File: src/rtl/zd_pkg.sv
// Shared constants for the zero-detect scheduler:
// detector state codes, controller state encoding and the hit-count width helper.
package zd_pkg;

    localparam logic [1:0] S0 = 2'b00;
    localparam logic [1:0] S1 = 2'b01;
    localparam logic [1:0] S2 = 2'b10;
    localparam logic [1:0] S3 = 2'b11;

    typedef enum logic [2:0] {
        C_IDLE   = 3'd0,
        C_GRANT  = 3'd1,
        C_CLEAR  = 3'd2,
        C_SHIFT  = 3'd3,
        C_DRAIN  = 3'd4,
        C_RESULT = 3'd5
    } ctrl_t;

    function automatic int hcw(input int w);
        return $clog2(w + 1);
    endfunction

endpackage

File: src/rtl/zero_detect_core.sv
// Serial 2-bit Moore zero-detect FSM with synchronous clear.
// Ports: clk, rst (async active-low), clr_i (sync, wins over x_i), x_i, state_o.
module zero_detect_core
    import zd_pkg::*;
(
    input  logic       clk,
    input  logic       rst,
    input  logic       clr_i,
    input  logic       x_i,
    output logic [1:0] state_o
);

    logic [1:0] state_q;
    logic [1:0] state_d;

    always_comb begin
        state_d = state_q;
        unique case (state_q)
            S0: state_d = x_i ? S0 : S1;
            S1: state_d = x_i ? S2 : S3;
            S2: state_d = x_i ? S2 : S3;
            S3: state_d = x_i ? S3 : S0;
        endcase
        if (clr_i) begin
            state_d = S0;
        end
    end

    always_ff @(posedge clk or negedge rst) begin
        if (!rst) begin
            state_q <= S0;
        end else begin
            state_q <= state_d;
        end
    end

    assign state_o = state_q;

endmodule

File: src/rtl/zero_detect_scheduler.sv
// Round-robin scheduler feeding NREQ requester words through one shared detector.
// Ports: req_valid_i/req_data_i/req_ready_o, res_valid_o/res_ready_i/res_id_o/res_state_o/res_hits_o, busy_o.
module zero_detect_scheduler
    import zd_pkg::*;
#(
    parameter int NREQ  = 4,
    parameter int WIDTH = 8,
    parameter int IDW   = $clog2(NREQ),
    parameter int HCW   = hcw(WIDTH)
) (
    input  logic                  clk,
    input  logic                  rst,
    input  logic [NREQ-1:0]       req_valid_i,
    input  logic [NREQ*WIDTH-1:0] req_data_i,
    output logic [NREQ-1:0]       req_ready_o,
    output logic                  res_valid_o,
    input  logic                  res_ready_i,
    output logic [IDW-1:0]        res_id_o,
    output logic [1:0]            res_state_o,
    output logic [HCW-1:0]        res_hits_o,
    output logic                  busy_o
);

    ctrl_t            ctrl_q;
    logic [IDW-1:0]   rr_ptr_q;
    logic [IDW-1:0]   id_q;
    logic [WIDTH-1:0] sreg_q;
    logic [HCW-1:0]   bit_cnt_q;
    logic [HCW-1:0]   hits_q;
    logic             sample_en_q;
    logic             res_valid_q;
    logic [1:0]       res_state_q;

    logic             gnt_found;
    logic [IDW-1:0]   gnt_idx;
    logic [IDW-1:0]   cand;
    logic [IDW-1:0]   rr_next;
    logic [WIDTH-1:0] gnt_word;
    logic             det_clr;
    logic [1:0]       det_state;

    // Scan from the highest offset down so the
    // smallest offset from rr_ptr_q wins.
    always_comb begin
        gnt_found = 1'b0;
        gnt_idx   = '0;
        cand      = '0;
        for (int k = NREQ - 1; k >= 0; k--) begin
            cand = IDW'((int'(rr_ptr_q) + k) % NREQ);
            if (req_valid_i[cand]) begin
                gnt_found = 1'b1;
                gnt_idx   = cand;
            end
        end
    end

    always_comb begin
        gnt_word = '0;
        for (int i = 0; i < NREQ; i++) begin
            if (IDW'(i) == gnt_idx) begin
                gnt_word = req_data_i[i*WIDTH +: WIDTH];
            end
        end
    end

    assign rr_next = (gnt_idx == IDW'(NREQ - 1)) ?
                     '0 : gnt_idx + 1'b1;

    // The ready pulse follows req_valid_i within the
    // grant cycle so a dropped request is never taken.
    always_comb begin
        req_ready_o = '0;
        if (ctrl_q == C_GRANT && gnt_found) begin
            req_ready_o[gnt_idx] = 1'b1;
        end
    end

    assign det_clr = (ctrl_q == C_CLEAR);

    zero_detect_core u_core (
        .clk     (clk),
        .rst     (rst),
        .clr_i   (det_clr),
        .x_i     (sreg_q[0]),
        .state_o (det_state)
    );

    always_ff @(posedge clk or negedge rst) begin
        if (!rst) begin
            ctrl_q      <= C_IDLE;
            rr_ptr_q    <= '0;
            id_q        <= '0;
            sreg_q      <= '0;
            bit_cnt_q   <= '0;
            hits_q      <= '0;
            sample_en_q <= 1'b0;
            res_valid_q <= 1'b0;
            res_state_q <= S0;
        end else begin
            // Detector output lags its input by one
            // cycle, so sampling trails SHIFT by one.
            sample_en_q <= (ctrl_q == C_SHIFT);
            if (sample_en_q && det_state == S3 &&
                hits_q != HCW'(WIDTH)) begin
                hits_q <= hits_q + 1'b1;
            end
            unique case (ctrl_q)
                C_IDLE: begin
                    if (|req_valid_i) begin
                        ctrl_q <= C_GRANT;
                    end
                end
                C_GRANT: begin
                    if (gnt_found) begin
                        sreg_q   <= gnt_word;
                        id_q     <= gnt_idx;
                        rr_ptr_q <= rr_next;
                        ctrl_q   <= C_CLEAR;
                    end else begin
                        ctrl_q <= C_IDLE;
                    end
                end
                C_CLEAR: begin
                    hits_q    <= '0;
                    bit_cnt_q <= '0;
                    ctrl_q    <= C_SHIFT;
                end
                C_SHIFT: begin
                    sreg_q    <= sreg_q >> 1;
                    bit_cnt_q <= bit_cnt_q + 1'b1;
                    if (bit_cnt_q == HCW'(WIDTH - 1)) begin
                        ctrl_q <= C_DRAIN;
                    end
                end
                C_DRAIN: begin
                    res_state_q <= det_state;
                    res_valid_q <= 1'b1;
                    ctrl_q      <= C_RESULT;
                end
                C_RESULT: begin
                    if (res_ready_i) begin
                        res_valid_q <= 1'b0;
                        ctrl_q      <= C_IDLE;
                    end
                end
                default: ctrl_q <= C_IDLE;
            endcase
        end
    end

    assign res_valid_o = res_valid_q;
    assign res_id_o    = id_q;
    assign res_state_o = res_state_q;
    assign res_hits_o  = hits_q;
    assign busy_o      = (ctrl_q != C_IDLE);

endmodule

File: config.mk
export PLATFORM = ihp-sg13g2
export DESIGN_NAME = zero_detect_scheduler
export DESIGN_NICKNAME = d
export VERILOG_FILES = /design/src/rtl/zd_pkg.sv /design/src/rtl/zero_detect_core.sv /design/src/rtl/zero_detect_scheduler.sv
export SDC_FILE = /design/constraint.sdc
export NUM_CORES = 1
export LEC_CHECK = 0
export ABC_AREA = 1
export BUFFER_PORTS_ARGS = -buffer_cell sg13g2_buf_4
export CAP_MARGIN = 5
export CORE_MARGIN = 20
export CORE_UTILIZATION = 45
export CTS_BUF_LIST = sg13g2_buf_8
export DETAILED_ROUTE_END_ITERATION = 8
export PLACE_DENSITY = 0.68
export SLEW_MARGIN = 20
export SYNTH_ARGS = -nofsm -noshare
export SYNTH_HDL_FRONTEND = slang
export SYNTH_SLANG_ARGS = --single-unit
File: constraint.sdc
create_clock -name clk -period 3.4 [get_ports clk]
set_input_delay 0.34 -clock clk [delete_from_list [all_inputs] [get_ports clk]]
set_output_delay 0.34 -clock clk [all_outputs]
set_load 0.03 [all_outputs]
==> metrics.yaml <==
status:
  outcome: "complete, no violations"
critical_path:
  reg2reg_from: "rr_ptr_q[0]"
  end_kind: "output port"
  slowest_stage: "buf_1"
  cpMostUsedCell: "inv_2"
  critPathTopFamily: "buffers and inverters"
  crit_arrival_ns: 1.57
  r2r_end: "sreg_q[6]"
  reg2reg_slack_ns: 1.64
  critPathMaxFanout: 8
  cpPeakStageDelay_ns: 0.21
  worstPathRequired_ns: 3.06
  crit_path_start_kind: "flip-flop"
  reg2reg_depth: 17
  critPathKind: "flip-flop to output port"
  crit_buf_inv: 6
  cp_cell_sequence: "buf_1 -> inv_2 -> nand2_1 -> nand2_1 -> nor2_2 -> nand2_2 -> inv_2 -> nor4_2 -> buf_1 -> inv_2 -> nor2_2 -> buf_4"
cts:
  cts_resized: 0
  clock_latency_ns: 0.17
  cts_max_level: 3
  path_clk_slew_ns: 0.03
  cts_setup_buffers: 0
  tritoncts: "built"
  cts_max_path_buffers: 2
  cts_root_buf: "buf_8"
  ctsHoldBuffers: 0
  cts.sinks: 29
  cts_made_buffers: 9
detailed_routing:
  routedWlPerCell_microns: 20.8
  wirelength_mm: 6.85
  metal3_length_mm: 3.28
  dr.pass1.iters: 4
  drt_iter0_drc: 59
  drt-metal2-wl_mm: 3.48
  avgViaCountPerCell: 5.34
  dr_wl_metal4_microns: 86
  drc: 0
  num_vias: 1757
  drtAntennaViolNets: 0
synth:
  synth_area_sq_um: 3400
  yosysWarningCount: 1
  ys_seq_area_share_pct: 41.8
  postSynthAreaPerCell_sq_um: 13.1
  synth_fp_nets: 298
  synthDistinctLibCells: 29
  yosys_register_bits: 29
  synthCells: 259
grt:
  antenna_found_initial: 0
  grt_pass1_vias: 1931
  grt_pass1_wl_mm: 11.7
  grt-ovfl-total: 0
  grt_max_degree: 9
  grtUsageTotal_pct: 6.50
power_and_ir_drop:
  p_int_uw: 1190
  seqPwrFrac_pct: 38.4
  p_comb_share_pct: 46.1
  switching_share_pct: 37.0
  pwr-share-clk_pct: 15.5
  p_leak_uw: 0.201
  switchingPower_uw: 701
  power_uw: 1890
  power_density_nw_per_um2: 434
  ir_drop_uv: 5300
timing:
  whs_ns: 0.288
  fin_setup_tns_ns: 0
  fanout_violations: 0
  finalCritPeriodShare_pct: 56.2
  finalSetupViolCount: 0
  skew_ns: 0.00354
  fin_crit_ns: 1.91
  rsz0062_at_grt: "false"
  timing.fmax_ghz: 0.523
  maxSlewViolCount: 0
  relSlewSlack_pct: 90.8
  hold_viol_final: 0
  worst_pin_slew_ns: 0.230
worst_hold_path:
  hold_end: "sreg_q[4]"
  hold_depth: 2
  worstHoldStart: "sreg_q[4]"
  hp-class: "flip-flop to flip-flop"
finish:
  mostFrequentLayoutCells: "nand2_1 (58), buf_4 (52), inv_1 (36)"
  diodes: 0
  drive_above_1_share_pct: 28.3
  fin_nets: 367
  fin_util_pct: 60.8
  syn_to_final_growth_pct: 28.3
  final_common_cell: "nand2_1"
placement:
  portBuffers: 52
  hpwl_mm: 5.72
  routabilityCongestion: 0.579
floorplan:
  die_y_microns: 127
  core_sq_um: 7190
  die-width_microns: 127
  io_pins: 53
  rows: 22
  nWellTaps: 0
  start_util_pct: 47.3
  dieArea_sq_um: 16100
job:
  maxCapViolations: 0
[per-stage QoR]
stage               instance area (sq um)  cells  worst slack [ns]
finish                               4370    329              1.49
global route                         4370    329              1.29
CTS                                  4370    329              1.46
detailed placement                   4140    317              1.64
global placement                     4140    317              1.66
floorplan                            3400    259              1.86
[flip-flops by register name, indices dropped and copies added, names as in the netlist]
name / flops
u_core.state_o: 2
res_id_o: 2
res_state_o: 2
sreg_q: 8
res_hits_o: 4
res_valid_o: 1
ctrl_q: 3
rr_ptr_q: 2
sample_en_q: 1
bit_cnt_q: 4
[area by class of cell]
class                           count  area (sq um)
Timing Repair Buffer               62           827
Sequential cell                    29          1420
Fill cell                         419          2820
Clock inverter                      3          16.3
Multi-Input combinational cell    190          1690
Inverter                           36           201
Clock buffer                        9           212
[kinds of logic after synthesis]
kind of cell,Yosys count,synth area share (%)
and+or+nand+nor,146,36.6
AOI/OAI and AO/OA,42,12.2
buffers and inverters,40,8.64
DFF,29,41.8
xor gates and xnor gates,2,0.853
[power groups by stage]
| stage | registers, uW | logic [uW] | clock network, uW |
|---|---|---|---|
| detailed placement | 732 | 876 | 0 |
| floorplan | 753 | 643 | 0 |
| global placement | 730 | 869 | 0 |
| finish | 726 | 872 | 294 |
| CTS | 729 | 881 | 299 |
| global route | 738 | 986 | 313 |
[worst reg2reg max path, delay by kind of cell (launching register included)]
kind | cells | stage delay (ns)
AND/OR/NAND/NOR | 14 | 0.97
buffers and inverters | 3 | 0.47
flip-flops | 1 | 0.21
[cell usage after synthesis]
library cell | number | area share, %
buf_8 | 1 | 0.69
nand2_2 | 12 | 3.8
buf_4 | 1 | 0.43
and3_1 | 1 | 0.37
inv_1 | 33 | 5.3
dfrbpq_1 | 29 | 42
nor4_2 | 1 | 0.64
nor3_2 | 1 | 0.48
xnor2_1 | 1 | 0.43
buf_2 | 1 | 0.27
inv_2 | 3 | 0.64
nand2b_1 | 1 | 0.27
nand2_1 | 58 | 12
or2_1 | 1 | 0.27
a22oi_1 | 4 | 1.3
nor2_1 | 24 | 5.1
nor2b_1 | 15 | 4.0
a21o_1 | 1 | 0.37
xor2_1 | 1 | 0.43
nand3_1 | 12 | 3.2
nor2_2 | 12 | 3.8
buf_16 | 1 | 1.3
a21oi_1 | 25 | 6.7
nor3_1 | 5 | 1.3
nand4_1 | 1 | 0.32
o21ai_1 | 8 | 2.1
a21oi_2 | 3 | 1.3
a221oi_1 | 1 | 0.43
and2_1 | 2 | 0.53
[metal layers]
| metal | up-vias | share of wire [%] | global-route usage, % |
|---|---|---|---|
| Metal2 | 741 | 51 | 15.5 |
| Metal5 | - | 0.088 | 0 |
| Metal3 | 30 | 48 | 11.0 |
| Metal1 | 983 | - | - |
| Metal4 | 3 | 1.3 | 0 |
[worst max path at each step]
| stage | startpoint | end | slack [ns] | cells after the start |
|---|---|---|---|---|
| after detailed placement | rr_ptr_q[0] | sreg_q[5] | 1.64 | 17 |
| final | rr_ptr_q[0] | req_ready_o[1] | 1.49 | 12 |
| after global placement | rr_ptr_q[0] | req_ready_o[1] | 1.66 | 11 |
| after global routing | rr_ptr_q[0] | req_ready_o[0] | 1.29 | 12 |
| after CTS | rr_ptr_q[0] | req_ready_o[0] | 1.46 | 12 |
| after floorplan | req_valid_i[3] | req_ready_o[3] | 1.86 | 8 |
Note: power is estimated with default switching activity, not from simulation.
